## config.mk

```make
export PLATFORM = asap7
export DESIGN_NAME = prog_loader_flat
export DESIGN_NICKNAME = d
export VERILOG_FILES = /design/src/rtl/prog_loader_if.sv /design/src/rtl/prog_loader.sv /design/src/flat_wrapper.sv
export SDC_FILE = /design/constraint.sdc
export NUM_CORES = 1
export LEC_CHECK = 0
export ABC_AREA = 1
export BUFFER_PORTS_ARGS = -buffer_cell BUFx2_ASAP7_75t_R
export CELL_PAD_IN_SITES_DETAIL_PLACEMENT = 0
export CELL_PAD_IN_SITES_GLOBAL_PLACEMENT = 1
export CORE_MARGIN = 1
export CORE_UTILIZATION = 30
export CORNER = BC
export CTS_BUF_LIST = BUFx8_ASAP7_75t_R
export DETAILED_ROUTE_END_ITERATION = 6
export GPL_TIMING_DRIVEN = 0
export PLACE_DENSITY_LB_ADDON = 0.1
export SKIP_CTS_REPAIR_TIMING = 1
export SYNTH_ARGS = -nofsm -noshare
export SYNTH_HDL_FRONTEND = slang
export SYNTH_SLANG_ARGS = --single-unit
```

## constraint.sdc

```tcl
# times in ps, capacitances in fF
create_clock -name i_clock -period 340 [get_ports i_clock]
set_input_delay 102 -clock i_clock [delete_from_list [all_inputs] [get_ports i_clock]]
set_output_delay 102 -clock i_clock [all_outputs]
set_load 1 [all_outputs]
```

## src/rtl/prog_loader_if.sv

```systemverilog
// Handshake and program-memory write bus between the host byte stream and prog_loader.
// The slave modport is the loader's view; master is the host/memory side.
interface prog_loader_if #(
    parameter int ADDR_W  = 16,
    parameter int INSTR_W = 18
);
    logic               i_start;
    logic [7:0]         i_rx_data;
    logic               i_rx_valid;
    logic               o_rx_ready;
    logic [ADDR_W-1:0]  o_mem_addr;
    logic [INSTR_W-1:0] o_mem_data;
    logic               o_mem_we;
    logic               o_cpu_hold;
    logic               o_done;
    logic               o_error;
    logic [15:0]        o_words_loaded;

    modport slave (
        input  i_start, i_rx_data, i_rx_valid,
        output o_rx_ready, o_mem_addr, o_mem_data, o_mem_we,
        output o_cpu_hold, o_done, o_error, o_words_loaded
    );

    modport master (
        output i_start, i_rx_data, i_rx_valid,
        input  o_rx_ready, o_mem_addr, o_mem_data, o_mem_we,
        input  o_cpu_hold, o_done, o_error, o_words_loaded
    );
endinterface

```

## src/rtl/prog_loader.sv

```systemverilog
// Assembles 3-byte, 18-bit instructions from a byte stream and writes them to program memory,
// holding the CPU until a full image is in place. Define PROG_LOADER_CHECKSUM_EN for a trailing XOR byte.
module prog_loader #(
    parameter int ADDR_W    = 16,
    parameter int INSTR_W   = 18,
    parameter int BASE_ADDR = 0
) (
    input  logic          i_clock,
    input  logic          i_reset_n,
    prog_loader_if.slave  bus
);

    typedef enum logic [3:0] {
        IDLE,
        LEN_HI,
        LEN_LO,
        B0,
        B1,
        B2,
        WRITE,
`ifdef PROG_LOADER_CHECKSUM_EN
        CHK,
`endif
        DONE,
        ERROR
    } state_t;

    localparam logic [ADDR_W-1:0] BASE      = ADDR_W'(BASE_ADDR);
    localparam longint            MAX_WORDS = (64'd1 << ADDR_W) - 64'(BASE_ADDR);

    // Where a load goes once every word is written (or the count was zero).
`ifdef PROG_LOADER_CHECKSUM_EN
    localparam state_t FINISH = CHK;
`else
    localparam state_t FINISH = DONE;
`endif

    state_t             state_q, state_d;
    logic               ready_q, we_q, hold_q, done_q, error_q;
    logic [ADDR_W-1:0]  addr_q;
    logic [INSTR_W-1:0] data_q;
    logic [15:0]        count_q, words_q;
    logic [1:0]         hiBits_q;
    logic [7:0]         midByte_q;
`ifdef PROG_LOADER_CHECKSUM_EN
    logic [7:0]         chkSum_q;
`endif

    logic        accept;
    logic [15:0] lenFull;
    logic [15:0] wordsInc;

    function automatic logic isRxState(input state_t s);
        case (s)
            LEN_HI, LEN_LO, B0, B1, B2: isRxState = 1'b1;
`ifdef PROG_LOADER_CHECKSUM_EN
            CHK:                        isRxState = 1'b1;
`endif
            default:                    isRxState = 1'b0;
        endcase
    endfunction

    assign accept   = bus.i_rx_valid && ready_q;
    assign lenFull  = {count_q[15:8], bus.i_rx_data};
    assign wordsInc = words_q + 16'd1;

    always_comb begin
        state_d = state_q;
        case (state_q)
            IDLE:   if (bus.i_start) state_d = LEN_HI;
            LEN_HI: if (accept) state_d = LEN_LO;
            LEN_LO: if (accept) begin
                if (64'(lenFull) > MAX_WORDS) state_d = ERROR;
                else if (lenFull == 16'd0)    state_d = FINISH;
                else                          state_d = B0;
            end
            B0:     if (accept) state_d = (bus.i_rx_data[7:2] != 6'd0) ? ERROR : B1;
            B1:     if (accept) state_d = B2;
            B2:     if (accept) state_d = WRITE;
            WRITE:  state_d = (wordsInc == count_q) ? FINISH : B0;
`ifdef PROG_LOADER_CHECKSUM_EN
            CHK:    if (accept) state_d = (bus.i_rx_data == chkSum_q) ? DONE : ERROR;
`endif
            DONE, ERROR: if (bus.i_start) state_d = LEN_HI;
            default: state_d = IDLE;
        endcase
    end

    // Outputs are registered from the next state so they line up with the state they describe.
    always_ff @(posedge i_clock) begin
        if (!i_reset_n) begin
            state_q   <= IDLE;
            ready_q   <= 1'b0;
            we_q      <= 1'b0;
            hold_q    <= 1'b1;
            done_q    <= 1'b0;
            error_q   <= 1'b0;
            addr_q    <= BASE;
            data_q    <= '0;
            count_q   <= '0;
            words_q   <= '0;
            hiBits_q  <= '0;
            midByte_q <= '0;
`ifdef PROG_LOADER_CHECKSUM_EN
            chkSum_q  <= '0;
`endif
        end else begin
            state_q <= state_d;
            ready_q <= isRxState(state_d);
            we_q    <= (state_d == WRITE);
            case (state_q)
                IDLE, DONE, ERROR: if (bus.i_start) begin
                    done_q  <= 1'b0;
                    error_q <= 1'b0;
                    hold_q  <= 1'b1;
                    addr_q  <= BASE;
                    words_q <= '0;
                end
                LEN_HI: begin
`ifdef PROG_LOADER_CHECKSUM_EN
                    chkSum_q <= '0;
`endif
                    if (accept) count_q[15:8] <= bus.i_rx_data;
                end
                LEN_LO: if (accept) count_q[7:0] <= bus.i_rx_data;
                B0: if (accept) begin
                    hiBits_q <= bus.i_rx_data[1:0];
`ifdef PROG_LOADER_CHECKSUM_EN
                    chkSum_q <= chkSum_q ^ bus.i_rx_data;
`endif
                end
                B1: if (accept) begin
                    midByte_q <= bus.i_rx_data;
`ifdef PROG_LOADER_CHECKSUM_EN
                    chkSum_q  <= chkSum_q ^ bus.i_rx_data;
`endif
                end
                B2: if (accept) begin
                    data_q <= INSTR_W'({hiBits_q, midByte_q, bus.i_rx_data});
`ifdef PROG_LOADER_CHECKSUM_EN
                    chkSum_q <= chkSum_q ^ bus.i_rx_data;
`endif
                end
                WRITE: begin
                    addr_q  <= addr_q + ADDR_W'(1);
                    words_q <= wordsInc;
                end
                default: ;
            endcase
            if (state_d == DONE) begin
                hold_q <= 1'b0;
                done_q <= 1'b1;
            end
            if (state_d == ERROR) error_q <= 1'b1;
        end
    end

    assign bus.o_rx_ready     = ready_q;
    assign bus.o_mem_we       = we_q;
    assign bus.o_mem_addr     = addr_q;
    assign bus.o_mem_data     = data_q;
    assign bus.o_cpu_hold     = hold_q;
    assign bus.o_done         = done_q;
    assign bus.o_error        = error_q;
    assign bus.o_words_loaded = words_q;

endmodule

```

## src/flat_wrapper.sv

```systemverilog
// flat-port wrapper written by rule: the top's interface ports become plain ports
module prog_loader_flat 
#(
    parameter int ADDR_W    = 16,
    parameter int INSTR_W   = 18,
    parameter int BASE_ADDR = 0
)
  (i_clock, i_reset_n, bus_i_start, bus_i_rx_data, bus_i_rx_valid, bus_o_rx_ready, bus_o_mem_addr, bus_o_mem_data, bus_o_mem_we, bus_o_cpu_hold, bus_o_done, bus_o_error, bus_o_words_loaded);
  prog_loader_if #(.ADDR_W(ADDR_W), .INSTR_W(INSTR_W)) bus_i ();
  input  logic i_clock;
  input  logic i_reset_n;
  input wire logic [$bits(bus_i.i_start)-1:0] bus_i_start;
  input wire logic [$bits(bus_i.i_rx_data)-1:0] bus_i_rx_data;
  input wire logic [$bits(bus_i.i_rx_valid)-1:0] bus_i_rx_valid;
  output wire logic [$bits(bus_i.o_rx_ready)-1:0] bus_o_rx_ready;
  output wire logic [$bits(bus_i.o_mem_addr)-1:0] bus_o_mem_addr;
  output wire logic [$bits(bus_i.o_mem_data)-1:0] bus_o_mem_data;
  output wire logic [$bits(bus_i.o_mem_we)-1:0] bus_o_mem_we;
  output wire logic [$bits(bus_i.o_cpu_hold)-1:0] bus_o_cpu_hold;
  output wire logic [$bits(bus_i.o_done)-1:0] bus_o_done;
  output wire logic [$bits(bus_i.o_error)-1:0] bus_o_error;
  output wire logic [$bits(bus_i.o_words_loaded)-1:0] bus_o_words_loaded;
  assign bus_i.i_start = bus_i_start;
  assign bus_i.i_rx_data = bus_i_rx_data;
  assign bus_i.i_rx_valid = bus_i_rx_valid;
  assign bus_o_rx_ready = bus_i.o_rx_ready;
  assign bus_o_mem_addr = bus_i.o_mem_addr;
  assign bus_o_mem_data = bus_i.o_mem_data;
  assign bus_o_mem_we = bus_i.o_mem_we;
  assign bus_o_cpu_hold = bus_i.o_cpu_hold;
  assign bus_o_done = bus_i.o_done;
  assign bus_o_error = bus_i.o_error;
  assign bus_o_words_loaded = bus_i.o_words_loaded;
  prog_loader #(.ADDR_W(ADDR_W), .INSTR_W(INSTR_W), .BASE_ADDR(BASE_ADDR)) u_core (.i_clock(i_clock), .i_reset_n(i_reset_n), .bus(bus_i));
endmodule
```

==> results of run 1 <==
[worst max-delay path, delay by kind of cell (launching register included)]
kind | cells | cell delay, ps
AOI/OAI and AO/OA | 1 | 21
xor gates and xnor gates | 2 | 54
DFF | 1 | 55
and+or+nand+nor | 8 | 160
[cell families (layout without fill, tap and decap cells)]
| logic type | after synthesis | count (layout) |
|---|---|---|
| AOI/OAI and AO/OA | 158 | 158 |
| xor gates and xnor gates | 16 | 16 |
| buffers and inverters | 130 | 211 |
| DFF | 85 | 85 |
| and+or+nand+nor | 176 | 176 |
[metrics by stage]
stage | cell area, µm² | cells | util
after floorplan | 68.6 | 565 | -
after global placement | 76.5 | 740 | 0.342
after detailed placement | 76.5 | 740 | 0.342
after CTS | 79.2 | 756 | 0.354
after global routing | 79.2 | 756 | 0.354
final | 79.2 | 756 | 0.354
[final cells by class]
cell class | count | area, µm² | area share
Multi-Input combinational cell | 350 | 37.4 | 0.472
Sequential cell | 85 | 24.8 | 0.313
Inverter | 109 | 4.80 | 0.0606
Timing Repair Buffer | 65 | 4.74 | 0.0598
Tap cell | 110 | 3.21 | 0.0405
Buffer | 21 | 1.62 | 0.0204
Clock buffer | 9 | 1.57 | 0.0199
Clock inverter | 7 | 1.11 | 0.0140
[Yosys cell counts]
cell | count | area [µm²]
NAND2x1 | 46 | 4.02
NOR2x2 | 2 | 0.292
OA211x2 | 18 | 2.10
OAI21x1 | 16 | 1.87
NOR3x1 | 5 | 0.802
BUFx6f | 1 | 0.146
DFFHQNx1 | 85 | 24.8
OR2x2 | 1 | 0.0875
AOI221x1 | 1 | 0.204
NAND3x1 | 16 | 2.57
AO21x1 | 11 | 0.962
AO32x1 | 17 | 1.98
AOI211x1 | 1 | 0.175
AND2x2 | 34 | 2.97
OA21x2 | 72 | 7.35
AND4x1 | 4 | 0.408
INVx1 | 108 | 4.72
OA22x2 | 1 | 0.146
BUFx2 | 19 | 1.39
OAI22x1 | 7 | 1.02
OR5x1 | 1 | 0.117
AOI21x1 | 14 | 1.63
INVx3 | 1 | 0.0729
XOR2x2 | 12 | 1.92
OR4x1 | 2 | 0.204
XNOR2x2 | 3 | 0.481
AND3x1 | 19 | 1.66
XOR2x1 | 1 | 0.175
BUFx3 | 1 | 0.0875
NOR2x1 | 43 | 3.76
NAND2x2 | 3 | 0.437
[where the power goes]
part	leakage [nW]	switching [mW]	internal, mW
combinational	37.6	0.0395	0.0223
sequential	14.0	0.00403	0.382
clock	1.92	0.164	0.136
[placed cells by master, fill, tap and decap left out, types with 2 or more instances in the layout]
| cell | count |
|---|---|
| DFFHQNx1 | 85 |
| CKINVDCx5p33 | 2 |
| XNOR2x2 | 3 |
| NOR3x1 | 5 |
| AND4x1 | 4 |
| INVx1 | 108 |
| OR4x1 | 2 |
| AOI21x1 | 14 |
| NOR2x1 | 43 |
| NOR2x2 | 2 |
| OAI21x1 | 16 |
| NAND2x1 | 46 |
| NAND2x2 | 3 |
| AND3x1 | 19 |
| OAI22x1 | 7 |
| BUFx8 | 9 |
| NAND3x1 | 16 |
| XOR2x2 | 12 |
| AO32x1 | 17 |
| AO21x1 | 11 |
| OA21x2 | 72 |
| BUFx2 | 84 |
| AND2x2 | 34 |
| INVx3 | 3 |
| OA211x2 | 18 |
| INVx6 | 2 |
[path summary, 6_finish.rpt]
path,to,depth (start not counted),start,slack (ps)
setup / recovery,u_core.bus.o_rx_ready,11,u_core.bus.o_words_loaded[0],39
hold / removal,u_core.bus.o_mem_addr[15],2,u_core.bus.o_mem_addr[15],40
setup reg to reg,u_core.bus.o_rx_ready,11,u_core.bus.o_words_loaded[0],39
hold reg to reg,u_core.bus.o_mem_addr[15],2,u_core.bus.o_mem_addr[15],40
[routing by layer]
| metal | vias up | track usage | wire length [µm] |
|---|---|---|---|
| M2 | 2715 | 0.160 | 720 |
| M7 | - | 0 | 0 |
| M1 | 1994 | - | - |
| M4 | 57 | 0.0185 | 97 |
| M6 | 0 | 0 | 0 |
| M3 | 209 | 0.134 | 791 |
| M5 | 0 | 0.0180 | 44 |
[registers in the layout, indices dropped and copies added, names as in the netlist, 2 cells and up]
signal	flops
u_core.bus.o_mem_data	18
u_core.bus.o_mem_addr	16
u_core.bus.o_words_loaded	16
u_core.count_q	16
u_core.midByte_q	8
u_core.state_q	4
u_core.hiBits_q	2
==> results.md, run 1 <==
* Period minus WS final at 301 ps
* Worst skew pair latency at 43 ps
* XOR/XNOR Fraction of Synth Area at 0.0376
* Compound-Gate Fraction of Synth Area at 0.254
* First-pass GRT wire length at 2510 µm
* RSZ-0062 raised after global routing: false
* Library cells used by synthesis at 31
* WL/cell at 2.19 µm
* Detailed Route Iter0 Violations at 81
* Total CTS buffers at 9
* Post-route DRC at 0
* Mapped cell area at 68.6 µm²
* CTS tree: done
* Clk pin slew, worst setup/hold paths at 15 ps
* Syn Nets at 577
* Nets at 653
* Avg Cell Area, Syn at 0.121 µm²
* Final setup vio count at 0
* Status: complete, no violations
* Worst-case clock buffer depth at 2
* FP Rows at 55
* Crit-path max cell delay at 55 ps
* Critical path class: reg -> reg
* DRT Wirelength at 1650 µm
* Peak supply drop at 2500 µV
* Pin count of the biggest net entering global routing at 17
* Yosys warns at 1
* Total die area at 293 µm²
* Area fraction in and, or, nand and nor cells after synthesis at 0.253
* Synth Instances at 565
* Adder-cell share of the synthesized area at 0
* Crit-path cells: NOR2x2 > NAND2x2 > NOR2x2 > NAND2x2 > XOR2x2 > XOR2x1 > NAND3x1 > NOR2x1 > AOI21x1 > AND3x1 > NOR2x1
* Initial core utilization at 0.306
* Highest clock rate at 3.32 GHz
* Worst Path Required at 381 ps
* H-Tree Depth at 3
* Dpl ws at 31.1 ps
* Number of diodes at 0
* Vias after detailed routing at 4,975
* Setup TNS Final at 0 ps
* HPWL Detailed at 1270 µm
* Die width at 17.1 µm
* Sequential fraction of the synthesis area at 0.362
* Final Max Slew Viols at 0
* Vias in the first global route at 4,735
* Hold Path Class: reg -> reg
* Critical Path Fanout Max at 9
* Share of layout cells above drive strength 1 at 0.385
* Layout fillers at 1,151
* Leak at 53.5 nW
* Core footprint at 224 µm²
* Hold_ws at 40.3 ps
* Critical Path Start Type: flop
* GRT Overall Usage at 0.0680
* DR pass1 iterations at 4
* Die Ht at 17.1 µm
* Crit share post-route at 0.885
* WP data arrival at 342 ps
* Post-route ant nets at 0
* # clock sinks at 85
* CTS root buf: BUFx8
* DR vias/cell at 6.58
* PD cells at 9450 mW/mm²
* Routability cong. at 0.527
* Overall Power at 748 µW
* Largest family of logic cells by synthesized area: compound AO/OA/AOI/OAI gates
* Synth-to-layout area growth at 15.5%
* Slowest CP cell: DFFHQNx1
* IO buf count at 65
* Max-cap violations at 0
* Final global-route overflow total at 0
* I/O Pins at 67
* Crit path capture type: flop
* Worst Skew at 3.39 ps
* Seq cells post-synth at 85
* Hold Vio Cnt, Final at 0
* Worst-margin pin slew at 74.2 ps
* Final worst slack at 39.0 ps
* Max-slew headroom at 0.768
Note: power is estimated with default switching activity, not from simulation.
==> inputs of run 2 (changes only) <==
--- a/config.mk
+++ b/config.mk
@@ -10,7 +10,7 @@
 export CELL_PAD_IN_SITES_DETAIL_PLACEMENT = 0
 export CELL_PAD_IN_SITES_GLOBAL_PLACEMENT = 1
 export CORE_MARGIN = 1
-export CORE_UTILIZATION = 30
+export CORE_UTILIZATION = 45
 export CORNER = BC
 export CTS_BUF_LIST = BUFx8_ASAP7_75t_R
 export DETAILED_ROUTE_END_ITERATION = 6
==> results.md, run 2 (synthesis gave the netlist of run 1 again) <==
* Max reg flops at 18 (unchanged)
* Final worst slack at 45.3 ps (+6.24 ps)
* R2R depth at 11 (unchanged)
* Total die area at 206 µm² (-30%)
* Clk pin slew, worst setup/hold paths at 14 ps (about the same)
* H-Tree Depth at 3 (unchanged)
* Max-cap violations at 0 (unchanged)
* CTS tree: done
* DRT Wirelength at 1460 µm (-12%)
* DR vias/cell at 6.79 (+3.2%)
* Critical Path Start Type: flop
* Highest clock rate at 3.39 GHz (+2.1%)
* Hold Vio Cnt, Final at 0 (unchanged)
* Share of layout cells above drive strength 1 at 0.385 (unchanged)
* Final Cell Area at 78.4 µm² (-0.96%)
* M3 WL at 705 µm (-11%)
* R2R Path End: u_core.bus.o_cpu_hold
* Crit-path cells: NOR2x2 > NAND2x2 > NOR2x2 > NAND2x2 > XOR2x2 > XOR2x1 > NAND3x1 > NOR2x1 > AOI21x1 > NOR3x1 > OAI21x1
* # clock sinks at 85 (unchanged)
* Worst Path Required at 374 ps (-7 ps)
* IO buf count at 65 (unchanged)
* Commonest cells after routing, fill and taps aside: 108 x INVx1, 85 x DFFHQNx1, 84 x BUFx2, 72 x OA21x2, 46 x NAND2x1
* Crit path capture type: flop
* Total CTS buffers at 9 (unchanged)
* Post-route ant nets at 0 (unchanged)
* Die width at 14.3 µm (-16%)
* WL/cell at 1.98 µm (-9.6%)
* Die Ht at 14.3 µm (-16%)
* Post-route DRC at 0 (unchanged)
* Critical path class: reg -> reg
* Dpl ws at 34.7 ps (+3.60 ps)
* DRT M2 WL at 606 µm (-16%)
* PD cells at 9510 mW/mm² (+0.72%)
* Placement-stage cell area at 75.9 µm² (-0.76%)
* Final global-route overflow total at 0 (unchanged)
* GRT Overall Usage at 0.0871 (+0.0191)
* Hold depth at 2 (unchanged)
* Detailed Route Iter0 Violations at 117 (+44%)
* Worst Skew at 2.68 ps (-0.719 ps)
* Worst-case clock buffer depth at 2 (unchanged)
* CTS root buf: BUFx8
* Hold Path Sink: u_core.bus.o_mem_addr[15]
* Pin count of the biggest net entering global routing at 16 (-1)
* DR pass1 iterations at 4 (unchanged)
* Final Max Slew Viols at 0 (unchanged)
* HPWL Detailed at 1120 µm (-12%)
* First-pass GRT wire length at 2290 µm (-8.5%)
* Vias after detailed routing at 5,000 (+0.50%)
* Peak supply drop at 2800 µV (+12%)
* Worst-margin pin slew at 72.3 ps (-1.86 ps)
* Status: complete, no violations
* Initial core utilization at 0.458 (+0.152)
* Core footprint at 150 µm² (-33%)
* Critical Path Fanout Max at 9 (unchanged)
* Final setup vio count at 0 (unchanged)
* Most common cell after layout, fill and taps aside: INVx1
* Number of diodes at 0 (unchanged)
* Hold Path Class: reg -> reg
* Worst reg2reg startpoint: u_core.bus.o_words_loaded[0]
* Hold Path Origin: u_core.bus.o_mem_addr[15]
* M4 Wirelength at 98 µm (+1.0%)
* FP Rows at 45 (-18%)
* Setup TNS Final at 0 ps (unchanged)
* Routability cong. at 0.557 (+5.5%)
* Max-slew headroom at 0.774 (+0.00582)
* Crit share post-route at 0.867 (-0.0183)
* RSZ-0062 raised after global routing: false
* Nets at 653 (unchanged)
* Hold_ws at 40.7 ps (+0.387 ps)
* Vias in the first global route at 4,649 (-1.8%)
* Overall Power at 746 µW (-0.24%)
* Crit-path max cell delay at 54 ps (about the same)
* Slowest CP cell: DFFHQNx1
* Period minus WS final at 295 ps (-6.24 ps)
* Synth-to-layout area growth at 14.4%
* WP data arrival at 328 ps (-14 ps)
* Worst R2R Setup Slack at 45 ps (+6 ps)
* Layout fillers at 825 (-28%)
* I/O Pins at 67 (unchanged)
* Leak at 53.6 nW (about the same)
* Worst skew pair latency at 42 ps (about the same)
run 2: cell types whose count changed in the layout (fill, tap and decap cells not counted):
cell          previous run  this run
INVx5                    0         1
CKINVDCx5p33             2         1
INVx2                    0         1
BUFx8                    9        10
INVx6                    2         1
INVx3                    3         2
run 2: worst max path at each step:
stage                                       startpoint                    end  depth (start not counted)
after floorplan           u_core.bus.o_words_loaded[0]  u_core.bus.o_rx_ready                         11
after global placement                  bus_i_rx_valid      u_core.bus.o_done                         10
after detailed placement                bus_i_rx_valid      u_core.bus.o_done                         10
after CTS                 u_core.bus.o_words_loaded[0]  u_core.bus.o_rx_ready                         11
after global routing      u_core.bus.o_words_loaded[0]  u_core.bus.o_cpu_hold                         11
final                     u_core.bus.o_words_loaded[0]  u_core.bus.o_cpu_hold                         11
run 2: per-layer routing:
layer  track usage  share of wire
M5          0.0286          0.030
M2           0.206           0.42
M6               0              0
M3           0.171           0.48
M7               0              0
M4          0.0194          0.067
run 2: cell type report:
| class | count | area, µm² | share of cell area |
|---|---|---|---|
| timing repair buffer | 65 | 4.74 | 0.0604 |
| inverter | 109 | 4.80 | 0.0612 |
| sequential | 85 | 24.8 | 0.316 |
| multi-input combinational | 350 | 37.4 | 0.476 |
| clock buffer | 10 | 1.75 | 0.0223 |
| tap | 90 | 2.62 | 0.0335 |
| clock inverter | 6 | 0.758 | 0.00967 |
| buffer | 21 | 1.62 | 0.0206 |
run 2: metrics by stage:
step | cells | util
6_report | 736 | 0.524
3_3_place_gp | 720 | 0.508
3_5_place_dp | 720 | 0.508
5_1_grt | 736 | 0.524
4_1_cts | 736 | 0.524
2_1_floorplan | 565 | -
run 2: critical path: cells and delay by family, from the launching register on:
kind	cells	cell delay, ps
DFF	1	54
xor gates and xnor gates	2	54
and+or+nand+nor	7	140
AOI/OAI and AO/OA	2	32
run 2: where the power goes:
group	total, mW	internal [mW]	switching [mW]
logic	0.0607	0.0223	0.0383
clock network	0.299	0.145	0.154
registers	0.386	0.382	0.00395
==> inputs of run 3 (changes only) <==
--- a/config.mk
+++ b/config.mk
@@ -15,7 +15,7 @@
 export CTS_BUF_LIST = BUFx8_ASAP7_75t_R
 export DETAILED_ROUTE_END_ITERATION = 6
 export GPL_TIMING_DRIVEN = 0
-export PLACE_DENSITY_LB_ADDON = 0.1
+export PLACE_DENSITY_LB_ADDON = 0.2
 export SKIP_CTS_REPAIR_TIMING = 1
 export SYNTH_ARGS = -nofsm -noshare
 export SYNTH_HDL_FRONTEND = slang
==> results.md, run 3 (synthesis gave the netlist of run 1 again) <==
* Final global-route overflow total at 0 (unchanged)
* M3 WL at 694 µm (-1.6%)
* Critical Path Start Type: flop
* Worst Path Required at 381 ps (+7 ps)
* Worst Skew at 2.68 ps (+0.00321 ps)
* First-pass GRT wire length at 2270 µm (-1.0%)
* Critical Path Fanout Max at 9 (unchanged)
* CTS tree: done
* Most common cell after layout, fill and taps aside: INVx1
* Peak supply drop at 2820 µV (+0.71%)
* Post-route DRC at 0 (unchanged)
* Highest clock rate at 3.37 GHz (-0.62%)
* Initial core utilization at 0.458 (unchanged)
* Crit share post-route at 0.872 (+0.00543)
* Die Ht at 14.3 µm (unchanged)
* Layout fillers at 828 (+0.36%)
* I/O Pins at 67 (unchanged)
* Detailed Route Iter0 Violations at 96 (-18%)
* CTS root buf: BUFx8
* Synth-to-layout area growth at 14.1%
* DRT Wirelength at 1460 µm (+0.48%)
* Hold Path Class: reg -> reg
* Post-route ant nets at 0 (unchanged)
* Critical path class: reg -> reg
* Status: complete, no violations
* WP data arrival at 337 ps (+9 ps)
* Commonest cells after routing, fill and taps aside: 108 x INVx1, 85 x DFFHQNx1, 84 x BUFx2, 72 x OA21x2, 46 x NAND2x1
* Final setup vio count at 0 (unchanged)
* DRT M2 WL at 622 µm (+2.6%)
* Period minus WS final at 297 ps (+1.85 ps)
* Worst reg2reg startpoint: u_core.bus.o_words_loaded[0]
* IO buf count at 65 (unchanged)
* Core footprint at 150 µm² (unchanged)
* Crit path capture type: flop
* Vias in the first global route at 4,639 (-0.22%)
* Max reg flops at 18 (unchanged)
* Beginning of the critical path: u_core.bus.o_words_loaded[0]
* Worst skew pair latency at 42 ps (about the same)
* Worst-margin pin slew at 71.6 ps (-0.667 ps)
* RSZ-0062 raised after global routing: false
* Nets at 653 (unchanged)
* Pin count of the biggest net entering global routing at 16 (unchanged)
* Final Max Slew Viols at 0 (unchanged)
* Hold depth at 2 (unchanged)
* Number of diodes at 0 (unchanged)
* Final worst slack at 43.4 ps (-1.85 ps)
* GRT Overall Usage at 0.0866 (-0.000539)
* Share of layout cells above drive strength 1 at 0.385 (unchanged)
* Total die area at 206 µm² (unchanged)
* Die width at 14.3 µm (unchanged)
* R2R depth at 11 (unchanged)
* WL/cell at 1.99 µm (+0.48%)
* M4 Wirelength at 96 µm (-2.0%)
* PD cells at 9560 mW/mm² (+0.53%)
* Leak at 53.6 nW (about the same)
* Total CTS buffers at 9 (unchanged)
* FP Rows at 45 (unchanged)
* DR pass1 iterations at 4 (unchanged)
* Vias after detailed routing at 5,012 (+0.24%)
* HPWL Detailed at 1110 µm (-0.79%)
* Max-slew headroom at 0.776 (+0.00209)
* Max-cap violations at 0 (unchanged)
* H-Tree Depth at 3 (unchanged)
* Worst-case clock buffer depth at 2 (unchanged)
* Hold Vio Cnt, Final at 0 (unchanged)
* Routability cong. at 0.546 (-1.9%)
* DR vias/cell at 6.81 (+0.24%)
* Worst R2R Setup Slack at 43 ps (-2 ps)
* Setup TNS Final at 0 ps (unchanged)
* Hold Path Origin: u_core.bus.o_mem_addr[15]
* # clock sinks at 85 (unchanged)
* Dpl ws at 38.0 ps (+3.30 ps)
* Clk pin slew, worst setup/hold paths at 14 ps (about the same)
-- run 3: area by class of cell --
cell class	instances	area (µm²)	share of cell area
plain buffers	21	1.62	0.0207
clock buffers	10	1.75	0.0224
clock inverters	6	0.569	0.00727
inverters	109	4.80	0.0613
multi-input cells	350	37.4	0.477
flip-flops and latches	85	24.8	0.317
well taps	90	2.62	0.0335
repair buffers	65	4.74	0.0606
-- run 3: path summary, 6_finish.rpt --
check,end
worst max-delay path,u_core.bus.o_rx_ready
worst min-delay path,u_core.bus.o_mem_addr[15]
worst max register to register,u_core.bus.o_rx_ready
worst min register to register,u_core.bus.o_mem_addr[15]
-- run 3: report_power, final --
| part | leakage (nW) | internal (mW) | switching [mW] |
|---|---|---|---|
| Sequential | 14.0 | 0.382 | 0.00397 |
| Combinational | 37.6 | 0.0223 | 0.0387 |
| Clock | 1.96 | 0.146 | 0.155 |
-- run 3: stage by stage --
stage	util	cells	total power, mW	hold WS, ps	area [µm²]
global route	0.523	736	0.764	42.3	78.2
detailed placement	0.508	720	0.460	40.4	75.9
floorplan	-	565	0.446	38.4	68.6
global placement	0.508	720	0.460	39.2	75.9
CTS	0.523	736	0.751	40.8	78.2
finish	0.523	736	0.748	40.7	78.2
-- run 3: worst max-delay path: stages (launching register included) --
cell,delay [ps]
DFFHQNx1,54
NOR2x2,23
NAND2x2,25
NOR2x2,23
NAND2x2,28
XOR2x2,33
XOR2x1,21
NAND3x1,16
NOR2x1,11
AOI21x1,21
AND3x1,25
NOR2x1,8
-- run 3: per-layer routing --
metal,part of all wire,track usage,vias to the layer above
M1,-,-,1995
M2,0.43,0.202,2738
M3,0.47,0.169,223
M4,0.066,0.0198,56
M5,0.033,0.0305,0
M6,0,0,0
M7,0,0,-
